### src/rtl/ika87ad_addr_gen.sv
// Address-pointer bank for the IKA87AD core: NPTR pointers with load, clear and directional auto-step.
// Define IKA87AD_ADDR_REGOUT_EN to register o_ADDR (one emuclk later) instead of a combinational mux.
module ika87ad_addr_gen #(
  parameter int AW = 16,
  parameter int NPTR = 4,
  parameter logic [NPTR-1:0] RD4_STEP_MASK = 4'b0001,
  parameter logic [NPTR-1:0] RD3_STEP_MASK = 4'b1111,
  parameter logic [NPTR-1:0] EOI_CLR_MASK  = 4'b0100,
  localparam int IW = $clog2(NPTR)
) (
  input  logic          i_EMUCLK,
  input  logic          i_MRST_n,
  input  logic          i_CYCLE_TICK,
  input  logic [1:0]    i_ACC_TYPE,
  input  logic          i_WR_EN,
  input  logic [IW-1:0] i_WR_SEL,
  input  logic [AW-1:0] i_WR_DATA,
  input  logic          i_SRC_VLD,
  input  logic [IW-1:0] i_SRC_SEL,
  input  logic          i_SRC_DEC,
  input  logic          i_EOI,
  output logic [AW-1:0] o_ADDR,
  output logic [IW-1:0] o_SRC,
  output logic          o_WRAP
);

  localparam logic [IW:0] NPTR_W = (IW+1)'(NPTR);

  logic [AW-1:0] ptr_q [NPTR];
  logic [AW-1:0] ptr_d [NPTR];
  logic [IW-1:0] src_q, src_d;
  logic [NPTR-1:0] dec_q, dec_d;
  logic wrap_q, wrap_d;
  logic [NPTR-1:0] step_mask;
  logic wr_valid, sel_valid, src_valid;
  logic [AW-1:0] addr_mux;

  assign wr_valid  = ({1'b0, i_WR_SEL} < NPTR_W);
  assign sel_valid = ({1'b0, i_SRC_SEL} < NPTR_W);
  assign src_valid = ({1'b0, src_q} < NPTR_W);

  always_comb begin
    step_mask = '0;
    case (i_ACC_TYPE)
      2'b01:   step_mask = RD4_STEP_MASK;
      2'b10,
      2'b11:   step_mask = RD3_STEP_MASK;
      default: step_mask = '0;
    endcase
  end

  // Per-pointer priority is load > EOI clear > auto-step > hold; stepping uses the pre-tick source and direction.
  always_comb begin
    for (int k = 0; k < NPTR; k++) ptr_d[k] = ptr_q[k];
    src_d  = src_q;
    dec_d  = dec_q;
    wrap_d = 1'b0;
    if (i_CYCLE_TICK) begin
      for (int k = 0; k < NPTR; k++) begin
        if (i_WR_EN && wr_valid && (i_WR_SEL == IW'(k))) begin
          ptr_d[k] = i_WR_DATA;
        end else if (i_EOI && EOI_CLR_MASK[k]) begin
          ptr_d[k] = '0;
        end else if (!i_SRC_VLD && (src_q == IW'(k)) && step_mask[k]) begin
          if (dec_q[k]) begin
            ptr_d[k] = ptr_q[k] - AW'(1);
            if (ptr_q[k] == '0) wrap_d = 1'b1;
          end else begin
            ptr_d[k] = ptr_q[k] + AW'(1);
            if (ptr_q[k] == '1) wrap_d = 1'b1;
          end
        end
      end

      // A PC load without a source change sends fetch back to ptr0.
      if (i_EOI) begin
        src_d = '0;
      end else if (i_SRC_VLD) begin
        if (sel_valid) src_d = i_SRC_SEL;
      end else if (i_WR_EN && (i_WR_SEL == '0)) begin
        src_d = '0;
      end

      if (i_EOI) begin
        dec_d = '0;
      end else if (i_SRC_VLD && sel_valid) begin
        for (int k = 0; k < NPTR; k++)
          if (i_SRC_SEL == IW'(k)) dec_d[k] = i_SRC_DEC;
      end
    end
  end

  always_ff @(posedge i_EMUCLK or negedge i_MRST_n) begin
    if (!i_MRST_n) begin
      for (int k = 0; k < NPTR; k++) ptr_q[k] <= '0;
      src_q  <= '0;
      dec_q  <= '0;
      wrap_q <= 1'b0;
    end else begin
      for (int k = 0; k < NPTR; k++) ptr_q[k] <= ptr_d[k];
      src_q  <= src_d;
      dec_q  <= dec_d;
      wrap_q <= wrap_d;
    end
  end

  assign addr_mux = src_valid ? ptr_q[src_q] : '0;

`ifdef IKA87AD_ADDR_REGOUT_EN
  logic [AW-1:0] addr_q;

  always_ff @(posedge i_EMUCLK or negedge i_MRST_n) begin
    if (!i_MRST_n) addr_q <= '0;
    else           addr_q <= addr_mux;
  end

  assign o_ADDR = addr_q;
`else
  assign o_ADDR = addr_mux;
`endif

  assign o_SRC  = src_q;
  assign o_WRAP = wrap_q;

endmodule

### config.mk
export PLATFORM = asap7
export DESIGN_NAME = ika87ad_addr_gen
export DESIGN_NICKNAME = d
export VERILOG_FILES = /design/src/rtl/ika87ad_addr_gen.sv
export SDC_FILE = /design/constraint.sdc
export NUM_CORES = 1
export LEC_CHECK = 0
export ABC_AREA = 1
export BUFFER_PORTS_ARGS = -buffer_cell BUFx2_ASAP7_75t_R
export CAP_MARGIN = 30
export CORE_MARGIN = 2
export CORE_UTILIZATION = 55
export CORNER = BC
export DETAILED_ROUTE_END_ITERATION = 8
export PLACE_DENSITY = 0.78
export SLEW_MARGIN = 20
export SYNTH_ARGS = -nofsm -noshare
export SYNTH_HDL_FRONTEND = slang
export SYNTH_SLANG_ARGS = --single-unit
### constraint.sdc
# times in ps, capacitances in fF
create_clock -name i_EMUCLK -period 225 [get_ports i_EMUCLK]
set_clock_uncertainty 10 [all_clocks]
set_input_delay 11.25 -clock i_EMUCLK [delete_from_list [all_inputs] [get_ports i_EMUCLK]]
set_output_delay 11.25 -clock i_EMUCLK [all_outputs]
set_load 1 [all_outputs]
==> parameters.txt, run 1 <==
Parameter                              Value

STA
  Highest clock rate    4200 MHz
  Relative slew slack    ~69%
  Final max-slew violation count    0
  Accumulated negative setup slack    -248 ps
  Worst slack on hold paths    0.166 ps
  Tcrit/Tclk final    106%
  Final hold vios    0
  Total of endpoints with negative setup slack in the final report    41
  Post-route setup slack    -13.1 ps
  Time the worst path needs with I/O delays and setup    between 200 and 250 ps
  Setup repair after global routing missed its margin    true
  Worst-Margin Slew    roughly 100 ps

Cells and area
  Fraction of final layout cells with drive strength greater than 1    41.1%
  Syn-to-layout area delta    23.0%
  Number of antenna diodes    0
  Count of placed standard cells in the final layout, fillers left out    between 1000 and 1500
  Filler cells    1169
  Sequential Area    between 20 and 30 um2
  Total area of multi-input combinational cells    ~80 um2
  Net total in the final layout    roughly 1300

Clocking
  Number of buffers inserted during clock tree synthesis    9
  CTS Buffer Depth    2
  Clock sink total    just over 70
  TritonCTS clock tree    built
  Skew-Pair Late Insertion Delay    50 ps
  Clock Pin Slew Worst Setup and Hold Paths    20 ps
  CTS root buffer    BUFx4_ASAP7_75t_R
  H-Tree Depth    3

Yosys
  Sequential element share of the synthesized area    between 20 and 25%
  Per-instance average area after synthesis    0.119 um2
  Top cell type's share of synthesized area    22.4%
  Dominant synthesized flop cell    DFFASRHQNx1_ASAP7_75t_R
  Warnings from Yosys    1
  Cell taking the most area after synthesis    DFFASRHQNx1_ASAP7_75t_R
  Post-synthesis sequential element count    71
  Post-Synthesis Cell Area    ~120 um2
  Proportion of synthesized flip-flops having asynchronous set or reset    100%
  Main area contributors after synthesis    DFFASRHQNx1_ASAP7_75t_R (22%), AO21x1_ASAP7_75t_R (7.4%), OAI21x1_ASAP7_75t_R (6.3%), OA21x2_ASAP7_75t_R (6.3%), XOR2x2_ASAP7_75t_R (6.2%)
  Cell count after synthesis    1005
  Count of different cell masters after synthesis    a little over 40

Routing
  Number of antenna-violating nets in the routed design    0
  Number of iterations in the first detailed-routing pass    4
  Wire length per cell    2.34 um
  Routed wire length    ~3.3 mm
  Via/cell ratio    ~7.4
  Vias    10500
  Post-route DRC violation count    0
  Violation count after the first detailed-routing iteration    219

Place
  Number of buffers added on ports    47
  Final estimated routing congestion in global placement    0.651
  Placed cell count    1298
  Placed wire-length estimate after detailed placement    2.49 mm
  DP Worst Slack    -3.32 ps

Power and ir drop
  Final total power    around 4.7 mW
  Power density relative to cell area    31700 nW/um2
  Lkg Pwr    92.3 nW
  Maximum vdd drop    between 9000 and 10000 uV

Global routing
  Maximum number of pins on one net before global-route repair    34
  Total Routing Usage GR    between 10% and 20%
  Leftover overflow at the end of global routing    0
  Via count of the first global-routing pass    9473
  Global-route wire length before repair    approximately 5 mm

Worst setup path
  Critical path cell sequence    BUFx3, INVx3, NOR2x2, BUFx6f, AO22x2, AO221x1, BUFx3
  CP Data Required Time    204 ps
  R2r worst-path depth    10
  Startpoint Class    flip-flop
  Signal arrival time at the worst endpoint    217 ps
  Most frequent cell on the critical path    BUFx3_ASAP7_75t_R
  Capturing element type of the critical path    output pin
  Category of the most critical setup path    flip-flop to output pin
  Largest fanout on the critical path    8
  Critical-path cell with the highest stage delay    DFFASRHQNx1_ASAP7_75t_R
  Max stage delay on crit path    45 ps

Floorplanning
  Top Ports    48
  Number of standard-cell rows in the floorplan    54
  Starting Density    56.0%
  Die outline height    18.8 um
  Horizontal die dimension    18.8 um
  Core Footprint    214 um2
  Die Outline Area    around 350 um2

Hold path
  Hold WC Path Type    input pin to async pin

Run status
  Violations in the final reports    setup timing
  Result of the run    complete, but fails checks

Job
  Max-capacitance violation count    0
## cells in the mapped netlist (20+ instances only)
master	n
AND2x2_ASAP7_75t_R	52
AND3x1_ASAP7_75t_R	31
AO21x1_ASAP7_75t_R	102
AO22x1_ASAP7_75t_R	20
AOI21x1_ASAP7_75t_R	46
BUFx2_ASAP7_75t_R	24
DFFASRHQNx1_ASAP7_75t_R	71
INVx1_ASAP7_75t_R	133
NAND2x1_ASAP7_75t_R	83
NOR2x1_ASAP7_75t_R	80
OA21x2_ASAP7_75t_R	74
OAI21x1_ASAP7_75t_R	65
OR4x1_ASAP7_75t_R	22
XNOR2x2_ASAP7_75t_R	28
XOR2x2_ASAP7_75t_R	46
## metal layers
layer  vias to the layer above  global-route usage, %  wire (um)
M7                           -                      0          0
M2                        5687                   25.1       1050
M4                          70                   3.01        486
M5                           6                   2.22         82
M6                           0                      0         12
M1                        3843                      -          -
M3                         865                   23.8       1680
## report_power, final
group          total [mW]  leakage [nW]  internal (mW)  switching (mW)
Sequential          0.973          8.34          0.708           0.265
Combinational        3.35          82.6           1.72            1.62
Clock               0.356          1.33          0.157           0.199
## logic make-up after synthesis
group	after synthesis	synth area share, %
AO/OA/AOI/OAI	347	31.6
AND/OR/NAND/NOR	302	23.3
buffers and inverters	188	9.40
XOR/XNOR	92	12.5
flip-flops	71	22.4
adder cells (fa/ha/maj)	4	0.681
other	1	0.0365
## sequential cells by signal, indices dropped and copies added, names as in the netlist
name	cells
o_WRAP	1
o_SRC	2
dec_q	4
ptr_q	64
## per-stage QoR
stage	instance area, um2	util (%)
2_1_floorplan	123	-
5_1_grt	148	68.9
4_1_cts	145	67.8
3_5_place_dp	136	63.3
3_3_place_gp	136	63.3
6_report	148	68.9
## area by class of cell
cell class              instances  share of cell area, %
clock buffers                  11                  0.899
tie cells                      71                   2.11
well taps                     108                   2.13
repair buffers                260                   16.0
multi-input cells             745                   55.9
inverters                     141                   4.53
clock inverters                 4                  0.237
flip-flops and latches         71                   18.2
## cell usage in the layout (no fill, tap or decap), types with 3 or more instances in the layout
| cell type | instances |
|---|---|
| INVx3_ASAP7_75t_R | 5 |
| OAI21x1_ASAP7_75t_R | 65 |
| NAND2x2_ASAP7_75t_R | 6 |
| AO22x1_ASAP7_75t_R | 6 |
| AND2x4_ASAP7_75t_R | 5 |
| NAND3x1_ASAP7_75t_R | 5 |
| AND2x2_ASAP7_75t_R | 48 |
| OR4x1_ASAP7_75t_R | 22 |
| XNOR2x1_ASAP7_75t_R | 10 |
| NOR2x2_ASAP7_75t_R | 6 |
| OR2x2_ASAP7_75t_R | 7 |
| FAx1_ASAP7_75t_R | 4 |
| OA21x2_ASAP7_75t_R | 74 |
| NOR2x1_ASAP7_75t_R | 78 |
| BUFx4f_ASAP7_75t_R | 4 |
| AOI22x1_ASAP7_75t_R | 16 |
| AND3x1_ASAP7_75t_R | 30 |
| INVx2_ASAP7_75t_R | 10 |
| BUFx2_ASAP7_75t_R | 89 |
| AO21x1_ASAP7_75t_R | 101 |
| AOI21x1_ASAP7_75t_R | 46 |
| TIEHIx1_ASAP7_75t_R | 71 |
| XOR2x1_ASAP7_75t_R | 8 |
| OR5x1_ASAP7_75t_R | 6 |
| AO22x2_ASAP7_75t_R | 15 |
| NAND2x1_ASAP7_75t_R | 80 |
| BUFx3_ASAP7_75t_R | 138 |
| XNOR2x2_ASAP7_75t_R | 28 |
| AO221x1_ASAP7_75t_R | 16 |
| BUFx4_ASAP7_75t_R | 9 |
| INVx4_ASAP7_75t_R | 3 |
| OA22x2_ASAP7_75t_R | 5 |
| XOR2x2_ASAP7_75t_R | 46 |
| BUFx6f_ASAP7_75t_R | 26 |
| DFFASRHQNx1_ASAP7_75t_R | 71 |
| INVx1_ASAP7_75t_R | 123 |
## critical path: cells and delay by family, from the launching register on
family	cells	cell delay [ps]
flops	1	45
simple gates	1	10
buf+inv	4	62
compound gates	2	47
## worst paths after layout
kind | endpoint | slack, ps | startpoint
min reg2reg | ptr_q[35] | 33 | ptr_q[35]
max in group asynchronous | ptr_q[2] | 165 | i_MRST_n
max reg2reg | ptr_q[31] | -11 | dec_q[2]
max | o_ADDR[5] | -13 | o_SRC[0]
min in group i_EMUCLK | ptr_q[60] | 2 | i_WR_DATA[12]
min | ptr_q[59] | 0.2 | i_MRST_n
## timing repair
item / 4_1_cts / 5_1_grt
hold buffers: 56 / 0
resized for setup: 60 / 23
pin swaps: 63 / 56
cloned: 5 / 2
endpoints found under the setup margin: 45 / 58
hold endpoints to repair: 93 / 0
setup buffers: 19 / 16
No activity file was read; power rests on OpenSTA's default activity.
==> inputs of run 2 (changes only) <==
Settings changed: CELL_PAD_IN_SITES_DETAIL_PLACEMENT set to 0, CELL_PAD_IN_SITES_GLOBAL_PLACEMENT set to 1, CORE_UTILIZATION 55 to 45, PLACE_DENSITY 0.78 to unset, PLACE_DENSITY_LB_ADDON set to 0.1, REMOVE_ABC_BUFFERS set to 1.
==> run 2 against run 1 <==
The run still ends with setup timing unresolved. Register-to-register slack about the same. Largest cell class unchanged. Combinational power increased by 2%. Via count decreased by 1.0%. Sequential share of layout area decreased by 0.38 points. Global-route usage decreased by 0.93 points. Non-clock buffer count increased by 32. Fmax increased by 0.90%. Sequential cell count unchanged.
==> parameters.txt, run 2 (synthesis results as in run 1) <==
Parameter                              Value

Global routing
  Via count of the first global-routing pass    9355 (-1.2%)
  Leftover overflow at the end of global routing    0 (unchanged)
  Maximum number of pins on one net before global-route repair    26 (-24%)
  Global-route wire length before repair    5.28 mm (+6.2%)
  Total Routing Usage GR    10.3% (-0.93 points)

STA
  Tcrit/Tclk final    105% (-0.94 points)
  Time the worst path needs with I/O delays and setup    236 ps (-2.12 ps)
  Relative slew slack    69.3% (+0.39 points)
  Total of endpoints with negative setup slack in the final report    44 (+7.3%)
  Final max-slew violation count    0 (unchanged)
  Post-route setup slack    -10.9 ps (+2.12 ps)
  Worst slack on hold paths    1.42 ps (+1.25 ps)
  Highest clock rate    4240 MHz (+0.90%)
  Setup repair after global routing missed its margin    true
  Worst-Margin Slew    98.4 ps (-1.24 ps)
  Final hold vios    0 (unchanged)
  Accumulated negative setup slack    -238 ps (+9.42 ps)

Cells and area
  Commonest non-fill, non-tap cells in the layout    BUFx3_ASAP7_75t_R (165), INVx1_ASAP7_75t_R (123), AO21x1_ASAP7_75t_R (101)
  Filler cells    1527 (+31%)
  Reg with most FFs    ptr_q
  Sequential Area    26.9 um2 (unchanged)
  Max FFs per register    64 (unchanged)
  Syn-to-layout area delta    25.6%
  Leading cell type in the layout, fill and taps excluded    BUFx3_ASAP7_75t_R
  Fraction of final layout cells with drive strength greater than 1    42.9% (+1.8 points)
  Net total in the final layout    1364 (+2.4%)
  Number of antenna diodes    0 (unchanged)
  Total area of multi-input combinational cells    82.6 um2 (+0.18%)

Power and ir drop
  Lkg Pwr    94.3 nW (+2.3%)
  Power density relative to cell area    31600 nW/um2 (-0.44%)
  Maximum vdd drop    14000 uV (+44%)

Worst setup path
  Most frequent cell on the critical path    BUFx6f_ASAP7_75t_R
  Startpoint Class    flip-flop
  CP Data Required Time    204 ps (about the same)
  CP top delay family    buffers and inverters
  Critical path cell sequence    BUFx6f, NOR2x2, BUFx6f, AO22x2, AO221x1, BUFx3
  WP buf/inv    3 (-1)
  Category of the most critical setup path    flip-flop to output pin
  Critical-path cell with the highest stage delay    DFFASRHQNx1_ASAP7_75t_R
  Capturing element type of the critical path    output pin
  Signal arrival time at the worst endpoint    215 ps (-2 ps)
  Max stage delay on crit path    51 ps (+7 ps)
  Largest fanout on the critical path    8 (unchanged)

Routing
  M2 layer wirelength in the final routing    1.31 mm (+25%)
  Routed wire length    3.55 mm (+7.4%)
  Number of iterations in the first detailed-routing pass    4 (unchanged)
  M4 routed wirelength    394 um (-19%)
  Post-route DRC violation count    0 (unchanged)
  Vias    10400 (-1.0%)
  Wire length per cell    2.44 um (+4.2%)
  Number of antenna-violating nets in the routed design    0 (unchanged)
  Violation count after the first detailed-routing iteration    188 (-14%)
  Via/cell ratio    7.13 (-3.9%)
  Wire length on M3    1.79 mm (+6.9%)

Clocking
  Clock Pin Slew Worst Setup and Hold Paths    23 ps (+3 ps)
  H-Tree Depth    3 (unchanged)
  TritonCTS clock tree    built
  CTS root buffer    BUFx4_ASAP7_75t_R
  CTS Buffer Depth    2 (unchanged)
  Skew-Pair Late Insertion Delay    51 ps (about the same)
  Clock sink total    71 (unchanged)
  Number of buffers inserted during clock tree synthesis    9 (unchanged)

Hold path
  Hold WC Path Type    input pin to flip-flop

Floorplanning
  Starting Density    46.3% (-9.7 points)
  Core Footprint    259 um2 (+21%)
  Die outline height    20.3 um (+8.3%)
  Die Outline Area    413 um2 (+17%)
  Horizontal die dimension    20.3 um (+8.3%)
  Number of standard-cell rows in the floorplan    59 (+9.3%)
  Top Ports    48 (unchanged)

Run status
  Violations in the final reports    setup timing
  Result of the run    complete, but fails checks

Place
  Placed wire-length estimate after detailed placement    2.76 mm (+11%)
  Number of buffers added on ports    47 (unchanged)
  Final estimated routing congestion in global placement    0.613 (-5.9%)

Job
  Max-capacitance violation count    0 (unchanged)
[run 2: changes by cell type in the layout (fill, tap and decap cells not counted), moves of 2 or more]
cell,before,now
BUFx6f_ASAP7_75t_R,26,28
AND2x4_ASAP7_75t_R,5,2
BUFx3_ASAP7_75t_R,138,165
INVx6_ASAP7_75t_R,2,0
BUFx2_ASAP7_75t_R,89,98
NOR2x1_ASAP7_75t_R,78,74
BUFx4f_ASAP7_75t_R,4,0
AND2x2_ASAP7_75t_R,48,51
NOR2x2_ASAP7_75t_R,6,10
[run 2: layout make-up]
class	instances	share of cell area [%]
clock buffer	11	0.813
timing repair buffer	292	17.3
multi-input combinational	745	54.8
clock inverter	5	0.455
tie	71	2.06
inverter	141	4.37
tap	118	2.28
sequential	71	17.9
[run 2: stage by stage]
step | power [mW] | area, um2 | util, % | std cells | setup slack (ps)
2_1_floorplan | 3.40 | 118 | - | 1028 | -144
3_3_place_gp | 4.22 | 138 | 53.4 | 1338 | -4.94
3_5_place_dp | 4.23 | 138 | 53.4 | 1338 | -4.85
4_1_cts | 4.71 | 149 | 57.4 | 1440 | -8.28
5_1_grt | 4.91 | 151 | 58.2 | 1454 | -16.6
6_report | 4.76 | 151 | 58.2 | 1454 | -10.9
[run 2: worst paths after layout]
path                               from        end  slack (ps)  cells after the start
min in group asynchronous      i_MRST_n   ptr_q[4]           4                      5
max in group asynchronous      i_MRST_n   dec_q[3]         159                      5
setup / recovery               o_SRC[1]  o_ADDR[0]         -11                      6
hold reg to reg               ptr_q[43]  ptr_q[43]          33                      1
setup reg to reg               dec_q[1]  ptr_q[42]         -10                      9
hold / removal             i_WR_DATA[6]  ptr_q[54]           1                      5
[run 2: layer usage]
metal	GRT usage, %	vias to the layer above
M4	3.08	53
M1	-	3909
M3	21.8	616
M5	1.56	2
M7	0	-
M2	23.1	5784
M6	0	0
[run 2: repair_timing]
item,in CTS,in global routing
resized for setup,66,26
setup buffers,18,14
hold buffers,65,0
endpoints found under the setup margin,37,55
hold endpoints to repair,92,0
pin swaps,32,62
gates cloned,3,1
[run 2: power breakdown]
part | switching, mW | total (mW) | leakage, nW | internal (mW)
registers | 0.263 | 0.971 | 8.34 | 0.708
logic | 1.64 | 3.42 | 84.7 | 1.78
clock network | 0.214 | 0.362 | 1.33 | 0.148
[run 2: worst reg2reg max path, delay by kind of cell (launching register included)]
| family | cells | stage delay (ps) |
|---|---|---|
| compound gates | 4 | 64 |
| flops | 1 | 54 |
| xor+xnor | 2 | 50 |
| simple gates | 2 | 24 |
| buf+inv | 1 | 22 |
